## src/rtl/seq_detector_param.sv

```systemverilog
// rtl/seq_detector_param.sv - Moore serial-pattern detector with KMP matching, ack handshake and saturating hit count
module seq_detector_param #(
  parameter int              PAT_W   = 5,
  parameter logic [PAT_W-1:0] PATTERN = 5'b10110,
  parameter int              CNT_W   = 8
) (
  input  logic             clk,
  input  logic             rst,
  input  logic             j,
  input  logic             en,
  input  logic             cntrl,
  input  logic             ovl,
  output logic             w,
  output logic             i0,
  output logic [CNT_W-1:0] hit_cnt
);

  localparam int KW = (PAT_W > 2) ? $clog2(PAT_W) : 1;

  typedef enum logic {S_MATCH = 1'b0, S_HOLD = 1'b1} state_t;

  // Longest suffix of (top k pattern bits, b) that is also a pattern prefix.
  function automatic int kmp_len(input int k, input logic b);
    int   res;
    int   idx;
    logic ok;
    logic sb;
    res = 0;
    for (int len = 1; len <= PAT_W; len++) begin
      if (len <= k + 1) begin
        ok = 1'b1;
        for (int t = 0; t < PAT_W; t++) begin
          if (t < len) begin
            idx = k + 1 - len + t;
            sb  = (idx < k) ? PATTERN[PAT_W-1-idx] : b;
            if (sb != PATTERN[PAT_W-1-t]) ok = 1'b0;
          end
        end
        if (ok) res = len;
      end
    end
    return res;
  endfunction

  function automatic int border_len();
    int   res;
    logic ok;
    res = 0;
    for (int len = 1; len < PAT_W; len++) begin
      ok = 1'b1;
      for (int t = 0; t < PAT_W; t++) begin
        if (t < len && PATTERN[len-1-t] != PATTERN[PAT_W-1-t]) ok = 1'b0;
      end
      if (ok) res = len;
    end
    return res;
  endfunction

  localparam int BORDER = border_len();

  state_t          state, state_nxt;
  logic [KW-1:0]   k, k_nxt;
  logic            cnt_inc;
  int              len;

  always_ff @(posedge clk) begin
    if (rst) begin
      state   <= S_MATCH;
      k       <= '0;
      hit_cnt <= '0;
    end else begin
      state <= state_nxt;
      k     <= k_nxt;
      if (cnt_inc) hit_cnt <= hit_cnt + 1'b1;
    end
  end

  always_comb begin
    state_nxt = state;
    k_nxt     = k;
    cnt_inc   = 1'b0;
    len       = 0;
    case (state)
      S_MATCH: begin
        if (en) begin
          len = kmp_len(int'(k), j);
          if (len == PAT_W) begin
            state_nxt = S_HOLD;
            k_nxt     = '0;
            cnt_inc   = (hit_cnt != {CNT_W{1'b1}});
          end else begin
            k_nxt = KW'(len);
          end
        end
      end
      S_HOLD: begin
        if (cntrl) begin
          state_nxt = S_MATCH;
          k_nxt     = ovl ? KW'(BORDER) : '0;
        end
      end
      default: begin
        state_nxt = S_MATCH;
        k_nxt     = '0;
      end
    endcase
  end

  assign w  = (state == S_HOLD);
  assign i0 = (state == S_MATCH) && (k == KW'(PAT_W - 1));

endmodule

```

## config.mk

```make
export PLATFORM = ihp-sg13g2
export DESIGN_NAME = seq_detector_param
export DESIGN_NICKNAME = d
export VERILOG_FILES = /design/src/rtl/seq_detector_param.sv
export SDC_FILE = /design/constraint.sdc
export NUM_CORES = 1
export LEC_CHECK = 0
export BUFFER_PORTS_ARGS = -buffer_cell sg13g2_buf_2
export CAP_MARGIN = 20
export CORE_MARGIN = 17
export CORE_UTILIZATION = 32
export DETAILED_ROUTE_END_ITERATION = 10
export SLEW_MARGIN = 20
export SYNTH_ARGS = -nofsm -noshare
export SYNTH_HDL_FRONTEND = slang
export SYNTH_SLANG_ARGS = --single-unit
```

## constraint.sdc

```tcl
create_clock -name clk -period 3.1 [get_ports clk]
set_clock_uncertainty 0.2 [all_clocks]
set_input_delay 0.775 -clock clk [delete_from_list [all_inputs] [get_ports clk]]
set_output_delay 0.775 -clock clk [all_outputs]
set_load 0.005 [all_outputs]
```

## ihp-sg13g2_excerpts/config.mk

```make
# Excerpt of ihp-sg13g2/config.mk
# The design's config.mk overrides what is set with ?=.
export DONT_USE_CELLS += \
sg13g2_lgcp_1 \
sg13g2_sighold \
sg13g2_slgcp_1 \
sg13g2_dfrbp_2
export IO_PLACER_V ?= Metal2
export IO_PLACER_H ?= Metal3
export CORE_MARGIN ?= 17.5
export PLACE_DENSITY ?= 0.65
export MIN_ROUTING_LAYER    ?= Metal2
export MAX_ROUTING_LAYER    ?= Metal5
```

## ihp-sg13g2_excerpts/tech.lef

```lef
# Excerpt of ihp-sg13g2/lef/sg13g2_tech.lef
LAYER Metal2
  TYPE ROUTING ;
  DIRECTION VERTICAL ;
  PITCH 0.48 ;
  WIDTH 0.20 ;
END Metal2
LAYER Metal3
  TYPE ROUTING ;
  DIRECTION HORIZONTAL ;
  PITCH 0.42 ;
  WIDTH 0.20 ;
END Metal3
LAYER Metal4
  TYPE ROUTING ;
  DIRECTION VERTICAL ;
  PITCH 0.48 ;
  WIDTH 0.20 ;
END Metal4
LAYER Metal5
  TYPE ROUTING ;
  DIRECTION HORIZONTAL ;
  PITCH 0.42 ;
  WIDTH 0.20 ;
END Metal5
# Excerpt of ihp-sg13g2/lef/sg13g2_stdcell.lef
SITE CoreSite
  CLASS CORE ;
  SIZE 0.48 BY 3.78 ;
END CoreSite
```

## ihp-sg13g2_excerpts/setRC.tcl

```tcl
# Excerpt of ihp-sg13g2/setRC.tcl
# kohm/um and pF/um, for estimates until the routed wires are extracted.
set_layer_rc -layer Metal2 -resistance 2.53519E-03 -capacitance 1.69121E-04
set_layer_rc -layer Metal3 -resistance 1.54329E-03 -capacitance 1.82832E-04
set_layer_rc -layer Metal4 -resistance 6.31424E-04 -capacitance 1.66454E-04
set_layer_rc -layer Metal5 -resistance 6.84051E-04 -capacitance 8.57431E-05
set_wire_rc -signal -resistance 2.07259E-03 -capacitance 1.73072E-04
set_wire_rc -clock -resistance 2.48603E-03 -capacitance 1.44812E-04
```

## ihp-sg13g2_excerpts/cells.lib

```liberty
/* Parts of the Liberty data used for synthesis and timing (excerpt, values as in the source).
   Cells: for some kinds of gate, the type with the most instances after synthesis of run 1. It also
   covers part of the worst setup path after synthesis of run 1. Some of that path's arcs have their
   delay table, in full. The other tables are samples, cut to their first index points. Other cells,
   attributes and tables are omitted. */
/* ihp-sg13g2/lib/sg13g2_stdcell_typ_1p20V_25C.lib */
library (sg13g2_stdcell_typ_1p20V_25C) {
  delay_model : table_lookup;
  capacitive_load_unit (1,pf);
  leakage_power_unit : "1pW";
  time_unit : "1ns";
  voltage_unit : "1V";
  nom_temperature : 25;
  nom_voltage : 1.2;
  operating_conditions (sg13g2_stdcell_typ_1p20V_25C) {
    process : 1;
    temperature : 25;
    voltage : 1.2;
  }
  power_lut_template (POWER_7x7ds1) {
    variable_1 : input_transition_time;
    variable_2 : total_output_net_capacitance;
  }
  lu_table_template (TIMING_DELAY_7x7ds1) {
    variable_1 : input_net_transition;
    variable_2 : total_output_net_capacitance;
  }
  power_lut_template (passive_POWER_7x1ds1) {
    variable_1 : input_transition_time;
  }
  cell (sg13g2_a21oi_1) {
    area : 9.072;
    cell_leakage_power : 114.477;
    pin (Y) {
      direction : "output";
      function : "!((A1*A2)+B1)";
      internal_power () {
        related_pin : "B1";
        rise_power (POWER_7x7ds1) {
          index_1 ("0.0186, 0.0966, 0.174");
          index_2 ("0.001, 0.0234");
          values ( \
            "0.00220478, 0.00264468", \
            "0.00214634, 0.00240001", \
            "0.00229774, 0.00232475" \
          );
        }
      }
    }
    pin (A1) {
      direction : "input";
      capacitance : 0.00301392;
    }
    pin (A2) {
      direction : "input";
      capacitance : 0.00304949;
    }
    pin (B1) {
      direction : "input";
      capacitance : 0.00287829;
    }
  }
  cell (sg13g2_and2_1) {
    area : 9.072;
    pin (X) {
      direction : "output";
      function : "(A*B)";
      timing () {
        related_pin : "B";
        timing_sense : positive_unate;
        timing_type : combinational;
        cell_fall (TIMING_DELAY_7x7ds1) {
          index_1 ("0.0186, 0.0966, 0.174, 0.3294, 0.6408, 1.263, 2.5074");
          index_2 ("0.001, 0.0234, 0.039, 0.0648, 0.108, 0.18, 0.3");
          values ( \
            "0.0614448, 0.117965, 0.153018, 0.210706, 0.306659, 0.466508, 0.732921", \
            "0.0973659, 0.155017, 0.190214, 0.247848, 0.344, 0.503835, 0.770086", \
            "0.120862, 0.179861, 0.215178, 0.272913, 0.36892, 0.528953, 0.795142", \
            "0.154212, 0.216689, 0.252002, 0.309939, 0.406068, 0.566132, 0.832455", \
            "0.199945, 0.269128, 0.304506, 0.362277, 0.458214, 0.618285, 0.88465", \
            "0.256306, 0.336777, 0.373573, 0.431159, 0.526749, 0.68673, 0.952606", \
            "0.325908, 0.424188, 0.463893, 0.524454, 0.62005, 0.77953, 1.04597" \
          );
        }
      }
    }
    pin (A) {
      direction : "input";
      capacitance : 0.00254256;
    }
    pin (B) {
      direction : "input";
      capacitance : 0.00253612;
    }
  }
  cell (sg13g2_dfrbpq_1) {
    area : 48.9888;
    cell_leakage_power : 510.516;
    pin (Q) {
      direction : "output";
      function : "IQ";
    }
    pin (CLK) {
      direction : "input";
      capacitance : 0.00276968;
      internal_power () {
        rise_power (passive_POWER_7x1ds1) {
          index_1 ("0.0186, 0.0966");
          values ( \
            "0.0110468, 0.0106605" \
          );
        }
      }
    }
    pin (D) {
      direction : "input";
      capacitance : 0.00141962;
    }
    pin (RESET_B) {
      direction : "input";
      capacitance : 0.00508666;
    }
    ff (IQ,IQN) {
      clear : "RESET_B'";
      clocked_on : "CLK";
      next_state : "D";
    }
  }
  cell (sg13g2_inv_1) {
    area : 5.4432;
    cell_leakage_power : 63.0032;
    pin (Y) {
      direction : "output";
      function : "!(A)";
    }
    pin (A) {
      direction : "input";
      capacitance : 0.00286745;
    }
  }
  cell (sg13g2_nor4_2) {
    area : 21.7728;
    pin (Y) {
      direction : "output";
      function : "!(A+B+C+D)";
      timing () {
        related_pin : "C";
        timing_sense : negative_unate;
        timing_type : combinational;
        cell_rise (TIMING_DELAY_7x7ds1) {
          index_1 ("0.0186, 0.0966, 0.174, 0.3294, 0.6408, 1.263, 2.5074");
          index_2 ("0.001, 0.0468, 0.078, 0.1296, 0.216, 0.36, 0.6");
          values ( \
            "0.0914896, 0.366506, 0.550948, 0.855455, 1.36546, 2.2153, 3.6316", \
            "0.115165, 0.392629, 0.577629, 0.883228, 1.39341, 2.24354, 3.6603", \
            "0.13108, 0.416917, 0.602156, 0.908036, 1.41844, 2.26848, 3.6865", \
            "0.153907, 0.466131, 0.653109, 0.959166, 1.47017, 2.32141, 3.73868", \
            "0.184139, 0.555214, 0.753106, 1.06475, 1.57717, 2.42881, 3.84633", \
            "0.230443, 0.693614, 0.92144, 1.25852, 1.78741, 2.64101, 4.05772", \
            "0.308915, 0.898428, 1.17894, 1.57503, 2.16212, 3.05847, 4.48963" \
          );
        }
      }
    }
    pin (A) {
      direction : "input";
      capacitance : 0.00575888;
    }
    pin (B) {
      direction : "input";
      capacitance : 0.00571716;
    }
    pin (C) {
      direction : "input";
      capacitance : 0.00567206;
    }
    pin (D) {
      direction : "input";
      capacitance : 0.00553397;
    }
  }
}
```

**Word-level counts from Yosys, hierarchy flattened**

Memory sizes are Yosys's and may differ from the RTL's.
Cells that the tools add are included.

- Order comparisons: 35
- Bitwise logic cells: 1
- Eq/ne operators: 5
- $add $sub $neg: 32
- Reductions and logical operators: 2
- Multiplexer cells: 101

Operator list:

| operator | count |
|---|---|
| 32-bit by 5-bit less-than comparator with 1-bit output, second input constant | 14 |
| 32-bit by 4-bit less-than comparator with 1-bit output | 13 |
| 4-bit by 32-bit subtractor with 32-bit output, first input constant | 13 |
| 32-bit two-way mux | 12 |
| 32-bit by 2-bit adder with 32-bit output, second input constant | 3 |
| 32-bit by 3-bit adder with 32-bit output, second input constant | 3 |
| 1-bit two-way mux | 83 |
| 3-bit by 32-bit less-or-equal comparator with 1-bit output, first input constant | 2 |
| 4-bit by 32-bit less-or-equal comparator with 1-bit output, first input constant | 2 |
| 32-bit by 3-bit subtractor with 32-bit output, second input constant | 2 |
| 32-bit by 4-bit == test with 1-bit output, second input constant | 1 |
| 2-bit by 32-bit less-or-equal comparator with 1-bit output, first input constant | 1 |
| 32-bit by 2-bit subtractor with 32-bit output, second input constant | 1 |
| 32-bit by 4-bit subtractor with 32-bit output, second input constant | 1 |
| 5-bit by 3-bit adder with 6-bit output, second input constant | 2 |
| 3-bit two-way mux | 3 |
| 8-bit by 1-bit adder with 8-bit output, second input constant | 1 |
| 8-bit != test, second input constant | 1 |
| 7-bit by 5-bit less-than comparator with 1-bit output, second input constant | 1 |
| 4-bit by 6-bit subtractor with 7-bit output, first input constant | 1 |
| 5-bit by 2-bit adder with 6-bit output, second input constant | 1 |
| 5-bit by 4-bit adder with 6-bit output, second input constant | 1 |
| 6-bit by 4-bit less-than comparator with 1-bit output | 1 |
| 3-bit one-hot mux with 2 select lines | 1 |
| 11 further kinds | 12 |

- Memory bits (read-only): 120
- Input port bits: 6
- Output and inout port bits: 10
- Memories: 15
- Flip-flop bits (word level): 12

Memory list:

| name | depth | width | read ports | clocked after memory_dff | wr ports | line | RTL |
|---|---|---|---|---|---|---|---|
| (no name shown) | 8 | 1 | 1 | 0 | 0 | 35 | `sb = (idx < k) ? PATTERN[PAT_W-1-idx] : b;` |
| (no name shown) | 8 | 1 | 1 | 0 | 0 | 35 |  |
| (no name shown) | 8 | 1 | 1 | 0 | 0 | 35 |  |
| (no name shown) | 8 | 1 | 1 | 0 | 0 | 35 |  |
| (no name shown) | 8 | 1 | 1 | 0 | 0 | 35 |  |
| (no name shown) | 8 | 1 | 1 | 0 | 0 | 35 |  |
| +9 memories | -- | -- | -- | -- | -- | -- |  |

**Logic depth before layout (Yosys ltp)**

Gate-level depths: netlist of run 1.

- Word-level depth: 29
- Mapped depth: 4
- Mapped depth without buffers: 4

**Worst setup path before layout of run 1**

OpenSTA, ideal clock, no wires.

- Path kind: input -> register
- Start point: input port j
- End point: register hit_cnt[1]
- Setup slack: 1.363 ns
- Buffers on the path: 0
- Cell stages on the path: 4
- Arrival: 1.420 ns
- Cell sequence: nand2b_1 -> nor4_2 -> mux2_1 -> and2_1

- Longest elaborated chain between the ends: 23
- Elaborated cells on any way between the ends: 63
- Those cells by class: eq/ne (1); mux (62)

RTL lines:

| what | line | RTL |
|---|---|---|
| start, declared | 9 | `input logic j,` |
| 1-bit two-way mux | 35 |  |
| 1-bit two-way mux | 36 | `if (sb != PATTERN[PAT_W-1-t]) ok = 1'b0;` |
| 1-bit two-way mux | 30 | `if (len <= k + 1) begin` |
| 1-bit two-way mux | 85 | `if (en) begin` |
| 1-bit two-way mux | 83 | `case (state)` |
| 1-bit two-way mux | 39 | `if (ok) res = len;` |
| 1-bit two-way mux | 30 |  |
| 32-bit two-way mux | 85 |  |
| [... 7 more ...] | -- |  |
| 32-bit two-way mux | 39 |  |
| 32-bit two-way mux (*) | 30 |  |
| 32-bit two-way mux (*) | 85 |  |
| 32-bit two-way mux (*) | 83 |  |
| 32-bit by 4-bit == test with 1-bit output (*) | 87 | `if (len == PAT_W) begin` |
| 1-bit two-way mux (*) | 87 |  |
| 1-bit two-way mux (*) | 85 |  |
| 1-bit two-way mux (*) | 83 |  |
| end signal, assigned | 74 | `if (cnt_inc) hit_cnt <= hit_cnt + 1'b1;` |
| end, declared | 15 | `output logic [CNT_W-1:0] hit_cnt` |

Every way passes the cells marked *; elsewhere a longest branch is shown, timed or not. The select of a mux whose other input is x is not followed.
A chain may end at the register's enable or synchronous reset.

**Final worst setup path of run 1**

Same ends and word-level chain as after synthesis.

**The excerpt's cells in the synthesized netlist of run 1**

Cells by type:

| cell | count | area (sq um) |
|---|---|---|
| dfrbpq_1 | 12 | 587.9 |
| a21oi_1 | 10 | 90.7 |
| inv_1 | 9 | 49.0 |
| and2_1 | 6 | 54.4 |
| nor4_2 | 2 | 43.5 |
| types not in the excerpt (19) | 42 | 453.5 |
| total | 81 | 1279.1 |

**Slew, load and delay along the worst setup path after synthesis of run 1**

OpenSTA, ideal clock, no wires.

- Path kind: input -> register
- Input arrival: 0.7750 ns

Arc by arc:

| cell | arc | edge in and out | input transition (ns) | load capacitance (pF) | arc delay (ns) | output arrival (ns) |
|---|---|---|---|---|---|---|
| nand2b_1 | A_N to Y | fall to fall | 0.0000 | 0.0138 | 0.1097 | 0.8847 |
| nor4_2 | C to Y | fall to rise | 0.0985 | 0.0234 | 0.2514 | 1.1360 |
| mux2_1 | S to X | rise to fall | 0.2581 | 0.0025 | 0.2142 | 1.3502 |
| and2_1 | B to X | fall to fall | 0.0347 | 0.0014 | 0.0700 | 1.4201 |

- Arrival: 1.4201 ns
- Data required time: 2.7833 ns
- Setup slack: 1.3632 ns

==> results of run 1 <==
-- metrics by stage --
stage               utilization [%]  instances
finish                         40.0        110
global route                   40.0        110
CTS                            40.0        110
detailed placement             39.3        107
global placement               39.3        107
floorplan                         -         92
-- layout make-up --
class                           count  area share, %
Clock buffer                        3           1.79
Inverter                            9           3.22
Sequential cell                    12           38.6
Timing Repair Buffer               16           9.42
Tie cell                           12           5.72
Multi-Input combinational cell     58           41.2
-- kinds of logic (layout without fill, tap and decap cells) --
kind of cell           count (synthesis)  after routing  share of synthesized area [%]
XOR/XNOR                               2              2                           2.27
buffers and inverters                 10             28                           4.40
multiplexers                           2              2                           4.40
AO/OA/AOI/OAI                         19             19                           14.5
flip-flops                            12             12                           46.0
other                                  1             12                          0.567
AND/OR/NAND/NOR                       35             35                           27.9
-- worst max-delay path by stage --
stage / slack (ns) / cells past startpoint / to
2_1_floorplan: 1.36 / 4 / hit_cnt[1]$_SDFFE_PP0P_
3_5_place_dp: 1.20 / 5 / hit_cnt[1]$_SDFFE_PP0P_
4_1_cts: 1.35 / 3 / i0
5_1_grt: 1.27 / 5 / hit_cnt[4]$_SDFFE_PP0P_
6_report: 1.35 / 5 / hit_cnt[1]$_SDFFE_PP0P_
3_3_place_gp: 1.22 / 5 / hit_cnt[1]$_SDFFE_PP0P_
-- tightest hold or removal path, cell delays in order, from the launching register on --
cell	delay, ns
dfrbpq_1	0.22
a21oi_1	0.05
nor3_1	0.04
-- routing by layer --
| metal | up-vias | global-route usage, % | routed length [um] |
|---|---|---|---|
| Metal1 | 346 | - | - |
| Metal2 | 258 | 9.44 | 1210 |
| Metal3 | 17 | 4.96 | 886 |
| Metal4 | 0 | 0 | 74 |
| Metal5 | - | 0 | 0 |
-- power by group --
part / internal, mW / total [mW] / switching (mW)
registers: 0.208 / 0.209 / 0.000909
clock network: 0.0194 / 0.0505 / 0.0310
logic: 0.00452 / 0.0115 / 0.00695
total: 0.232 / 0.271 / 0.0388
-- cells in the final DEF, fill, tap and decap left out --
cell type	netlist	routed
nor3_1	5	5
nor4_1	2	2
nor4_2	2	2
a21oi_1	10	10
a22oi_1	2	2
nor2_1	3	3
buf_1	1	1
tiehi	1	12
o21ai_1	5	5
nor2b_1	1	1
a221oi_1	1	1
a21o_1	1	1
nand2b_1	2	2
and4_1	2	2
and2_1	6	6
dfrbpq_1	12	12
nand2b_2	1	1
mux4_1	1	1
buf_2	0	18
nand2_1	6	6
nand4_1	4	4
or3_1	1	1
mux2_1	1	1
inv_1	9	9
xor2_1	2	2
-- registers in the layout, indices dropped and copies added (netlist names) --
name / flops
hit_cnt: 8
k: 3
w: 1
==> run summary, run 1 <==
setup slack, reg-to-reg - 1.70 ns
Pre-antenna DRT Iters - 4
Setup WS pre-CTS - 1.20 ns
status - complete, no violations
share of synthesized area occupied by flip-flops and latches - 46.0%
data arrival at the endpoint of the critical path - 1.62 ns
instance count along the most critical hold path - 2
sequential cell area - 588 um2
cell type with the highest aggregate area in the netlist - dfrbpq_1
worst setup margin - 1.35 ns
overflow left after global routing - 0
Detailed Place HPWL - 1.69 mm
Well Taps - 0
number of buffers created by CTS - 3
die width - 97.2 um
reg2reg end - hit_cnt[6]$_SDFFE_PP0P_
count leader, synth - dfrbpq_1
Clock H-tree levels - 1
via density per instance - 5.65
Critical path buffers and inverters - 1
Worst setup startpoint - j
post-route ant nets - 0
pins over their fanout limit - 0
transition at the pin with the smallest max-transition slack - 0.326 ns
most common flop cell mapped by yosys - dfrbpq_1
routed len/inst - 19.8 um
register bit total from synthesis - 12
Final min period - 1.75 ns
Overall Global Routing Usage - 3.45%
CP Max Fanout - 7
maximum number of pins on one net before global-route repair - 9
starting DRC count in detailed routing - 68
classification of the worst-slack hold path - reg -> reg
worst flop-to-flop path startpoint - hit_cnt[3]$_SDFFE_PP0P_
number of cells on the worst reg-to-reg path - 4
period utilization - 56.4%
number of clock sinks seen by CTS - 12
proportion of netlist area held by the largest area contributor - 46.0%
maximum clock path buffer count - 2
count of inserted antenna diode cells - 0
final total negative setup slack - 0 ns
Total Wirelength - 2.17 mm
endpoint with the worst hold slack - hit_cnt[2]$_SDFFE_PP0P_
max-slew violation count - 0
first-pass GRT wire length - 3.55 mm
sequence of cells on the critical path - buf_2, nand2b_1, nor4_2, mux2_1, and2_1
kind of start point of the critical path - input pin
RD Place Congestion - 0.436
element type at the critical path end - flop
CTS clock-pin slew for the worst setup and hold paths - 0.07 ns
vias in the first global route - 599
final worst hold slack - 0.138 ns
summed area of non-filler cells in the final layout - 0.00152 mm2
mean post-synth cell area - 15.8 um2
warning count from the yosys run - 1
final layout net count - 118
number of endpoints failing setup at the final stage - 0
number of resized instances in the post-cts repair step - 0
TritonCTS clock tree - built
insertion delay to the later sink of the worst-skew pair - 0.17 ns
setup repair after global routing missed its margin - false
Unique masters post-synth - 24
CP max stage cell - nor4_2
number of standard-cell rows in the floorplan - 16
Die Ht - 97.2 um
top cells by area, synth - dfrbpq_1, a21oi_1, and2_1, inv_1, nor3_1
post-synthesis cell count - 81
area of the multi-input gates - 628 um2
share of post-route cells with drive strength above 1 - 19.1%
Leak - 146 nW
stage delay of the slowest cell on the critical path - 0.32 ns
# port buffers - 15
most used standard cells in the synthesized netlist - dfrbpq_1, a21oi_1, inv_1
worst rel slew slack - 87.0%
root buf cell - buf_2
buffers inserted during post-CTS setup optimization - 0
Power per Cell Area - 178 mW/mm2
placed standard-cell area - 0.00150 mm2
area of the mapped netlist - 0.00128 mm2
DRC Markers - 0
layout filler cell count - 250
total via count in the routed design - 621
number of antenna violations at the first check in global routing - 0
area growth from synthesis to layout - 19.0%
die outline area - 0.00945 mm2
maximum clock frequency - 0.572 GHz
required time worst endpoint - 2.97 ns
Maximum Capacitance Violations - 0
Floorplan Core Area - 0.00380 mm2
IO Count - 16
worst voltage drop across the vdd grid - 0.880 mV
hold buffer count at CTS - 0
cell type group with the largest total delay on the critical path - simple AND/OR/NAND/NOR gates
Fin. Hold Viols - 0
overall power after layout - 0.271 mW
Crit Path Class - in -> reg
Hold Path Origin - hit_cnt[2]$_SDFFE_PP0P_
starting density of the core - 33.6%
No activity file was read; power rests on OpenSTA's default activity.
==> run 2: changes to the inputs <==
- ABC_AREA: not set -> 1
- clock period: 3.1 -> 1.65 ns (I/O delays scaled with it)
==> run summary, run 2 <==
Worst path depth - 7
Power per Cell Area - 323 mW/mm2
Crit path top cell by count - nand3_1
proportion of netlist area held by the largest area contributor - 45.4%
buffers inserted during post-CTS setup optimization - 0
maximum number of pins on one net before global-route repair - 8
status - complete, no violations
CP Max Fanout - 6
Final min period - 1.36 ns
vias in the first global route - 686
DRC Markers - 0
cell type group with the largest total delay on the critical path - simple AND/OR/NAND/NOR gates
Total Wirelength - 2.33 mm
top cells by area, synth - dfrbpq_1, nand3_1, a21oi_1, nand2_1, xnor2_1
worst rel slew slack - 89.0%
wire length on Metal2 - 1.24 mm
register bit total from synthesis - 12
starting DRC count in detailed routing - 60
pins over their fanout limit - 0
die outline area - 0.00953 mm2
hold buffer count at CTS - 0
count leader, synth - nand3_1
final total negative setup slack - 0 ns
stage delay of the slowest cell on the critical path - 0.26 ns
total via count in the routed design - 641
Maximum Capacitance Violations - 0
most used standard cells in the synthesized netlist - nand3_1, dfrbpq_1, a21oi_1
classification of the worst-slack hold path - reg -> reg
Well Taps - 0
setup slack, reg-to-reg - 0.29 ns
most common flop cell mapped by yosys - dfrbpq_1
insertion delay to the later sink of the worst-skew pair - 0.17 ns
routed length on Metal4 - 0 um
post-route ant nets - 0
share of post-route cells with drive strength above 1 - 22.1%
kind of start point of the critical path - flop
required time worst endpoint - 1.51 ns
Unique masters post-synth - 19
number of endpoints failing setup at the final stage - 0
sequence of cells on the critical path - nand3_1, nor3_2, nand4_1, buf_2, buf_1, nand3_1, a21oi_1
number of antenna violations at the first check in global routing - 0
reg2reg end - hit_cnt[3]$_SDFFE_PP0P_
RD Place Congestion - 0.458
layout filler cell count - 257
via density per instance - 5.25
Crit Path Class - reg -> reg
maximum clock frequency - 0.733 GHz
Most flops, register - hit_cnt
mean post-synth cell area - 14.7 um2
Largest register FFs - 8
CTS clock-pin slew for the worst setup and hold paths - 0.07 ns
instance count along the most critical hold path - 2
data arrival at the endpoint of the critical path - 1.22 ns
overflow left after global routing - 0
non-filler instance count after layout - 122
endpoint with the worst hold slack - hit_cnt[4]$_SDFFE_PP0P_
highest-count cells in the layout ignoring fill and taps - buf_2, nand3_1, dfrbpq_1, tiehi, a21oi_1
Hold Path Origin - hit_cnt[4]$_SDFFE_PP0P_
area growth from synthesis to layout - 21.7%
final worst hold slack - 0.131 ns
Die Ht - 97.6 um
post-synthesis cell count - 88
placed cell count - 116
Fin. Hold Viols - 0
Pre-antenna DRT Iters - 4
final layout net count - 130
max-slew violation count - 0
setup repair after global routing missed its margin - false
cell type with the highest aggregate area in the netlist - dfrbpq_1
Metal3 wire length - 1.09 mm
root buf cell - buf_2
period utilization - 82.7%
worst voltage drop across the vdd grid - 1.60 mV
area of the mapped netlist - 0.00130 mm2
Overall Global Routing Usage - 3.91%
IO Count - 16
routed len/inst - 19.1 um
number of clock sinks seen by CTS - 12
transition at the pin with the smallest max-transition slack - 0.275 ns
worst flop-to-flop path startpoint - hit_cnt[0]$_SDFFE_PP0P_
Critical path buffers and inverters - 2
Leak - 140 nW
TritonCTS clock tree - built
first-pass GRT wire length - 4.09 mm
most frequent standard cell in the layout excluding fill and tap cells - buf_2
maximum clock path buffer count - 2
die width - 97.6 um
Clock H-tree levels - 1
number of buffers created by CTS - 3
# port buffers - 15
Detailed Place HPWL - 1.89 mm
number of cells on the worst reg-to-reg path - 7
number of resized instances in the post-cts repair step - 0
warning count from the yosys run - 1
count of inserted antenna diode cells - 0
CP max stage cell - dfrbpq_1
number of standard-cell rows in the floorplan - 16
share of synthesized area occupied by flip-flops and latches - 45.4%
starting density of the core - 34.1%
element type at the critical path end - flop
Floorplan Core Area - 0.00380 mm2
[run 2: worst max-delay path by stage]
stage                                  startpoint                 endpoint
after CTS                 hit_cnt[0]$_SDFFE_PP0P_  hit_cnt[0]$_SDFFE_PP0P_
final                     hit_cnt[0]$_SDFFE_PP0P_  hit_cnt[3]$_SDFFE_PP0P_
after global placement                         en  hit_cnt[2]$_SDFFE_PP0P_
after detailed placement                       en  hit_cnt[2]$_SDFFE_PP0P_
after global routing      hit_cnt[0]$_SDFFE_PP0P_  hit_cnt[0]$_SDFFE_PP0P_
after floorplan                                en  hit_cnt[0]$_SDFFE_PP0P_
[run 2: power by group]
| part | switching [mW] | internal, mW |
|---|---|---|
| sequential | 0.00189 | 0.392 |
| clock | 0.0582 | 0.0365 |
| combinational | 0.0127 | 0.00798 |
| total | 0.0728 | 0.436 |
[run 2: area by class of cell]
type / instances / area, um2 / area share, %
clock buffers: 3 / 27.2 / 1.73
inverters: 10 / 54.4 / 3.45
multi-input cells: 64 / 639 / 40.5
flip-flops and latches: 12 / 588 / 37.3
tie cells: 12 / 87.1 / 5.52
repair buffers: 21 / 181 / 11.5
[run 2: cells by family after synthesis]
family | Yosys count | synth area share [%]
AO/OA/AOI/OAI | 15 | 10.5
AND/OR/NAND/NOR | 41 | 29.8
other | 1 | 0.560
buffers and inverters | 11 | 4.76
XOR/XNOR | 8 | 8.96
flip-flops | 12 | 45.4
[run 2: worst min-delay path, cell delays in order, from the launching register on]
cell and delay (ns):
dfrbpq_1 0.21, nand3_1 0.05, a21oi_1 0.05
[run 2: per-stage QoR]
step | instance area, um2 | setup WS [ns] | util (%) | power (mW)
global route | 1580 | 0.139 | 41.5 | 0.530
CTS | 1550 | 0.174 | 40.8 | 0.513
finish | 1580 | 0.285 | 41.5 | 0.509
global placement | 1530 | 0.193 | 40.1 | 0.421
detailed placement | 1530 | 0.155 | 40.1 | 0.422
floorplan | 1380 | 0.260 | - | 0.414
[run 2: layer usage]
metal	global-route usage, %	vias up	part of all wire, %
Metal1	-	360	-
Metal2	9.90	281	53
Metal3	6.22	0	47
Metal4	0	0	0
Metal5	0	-	0
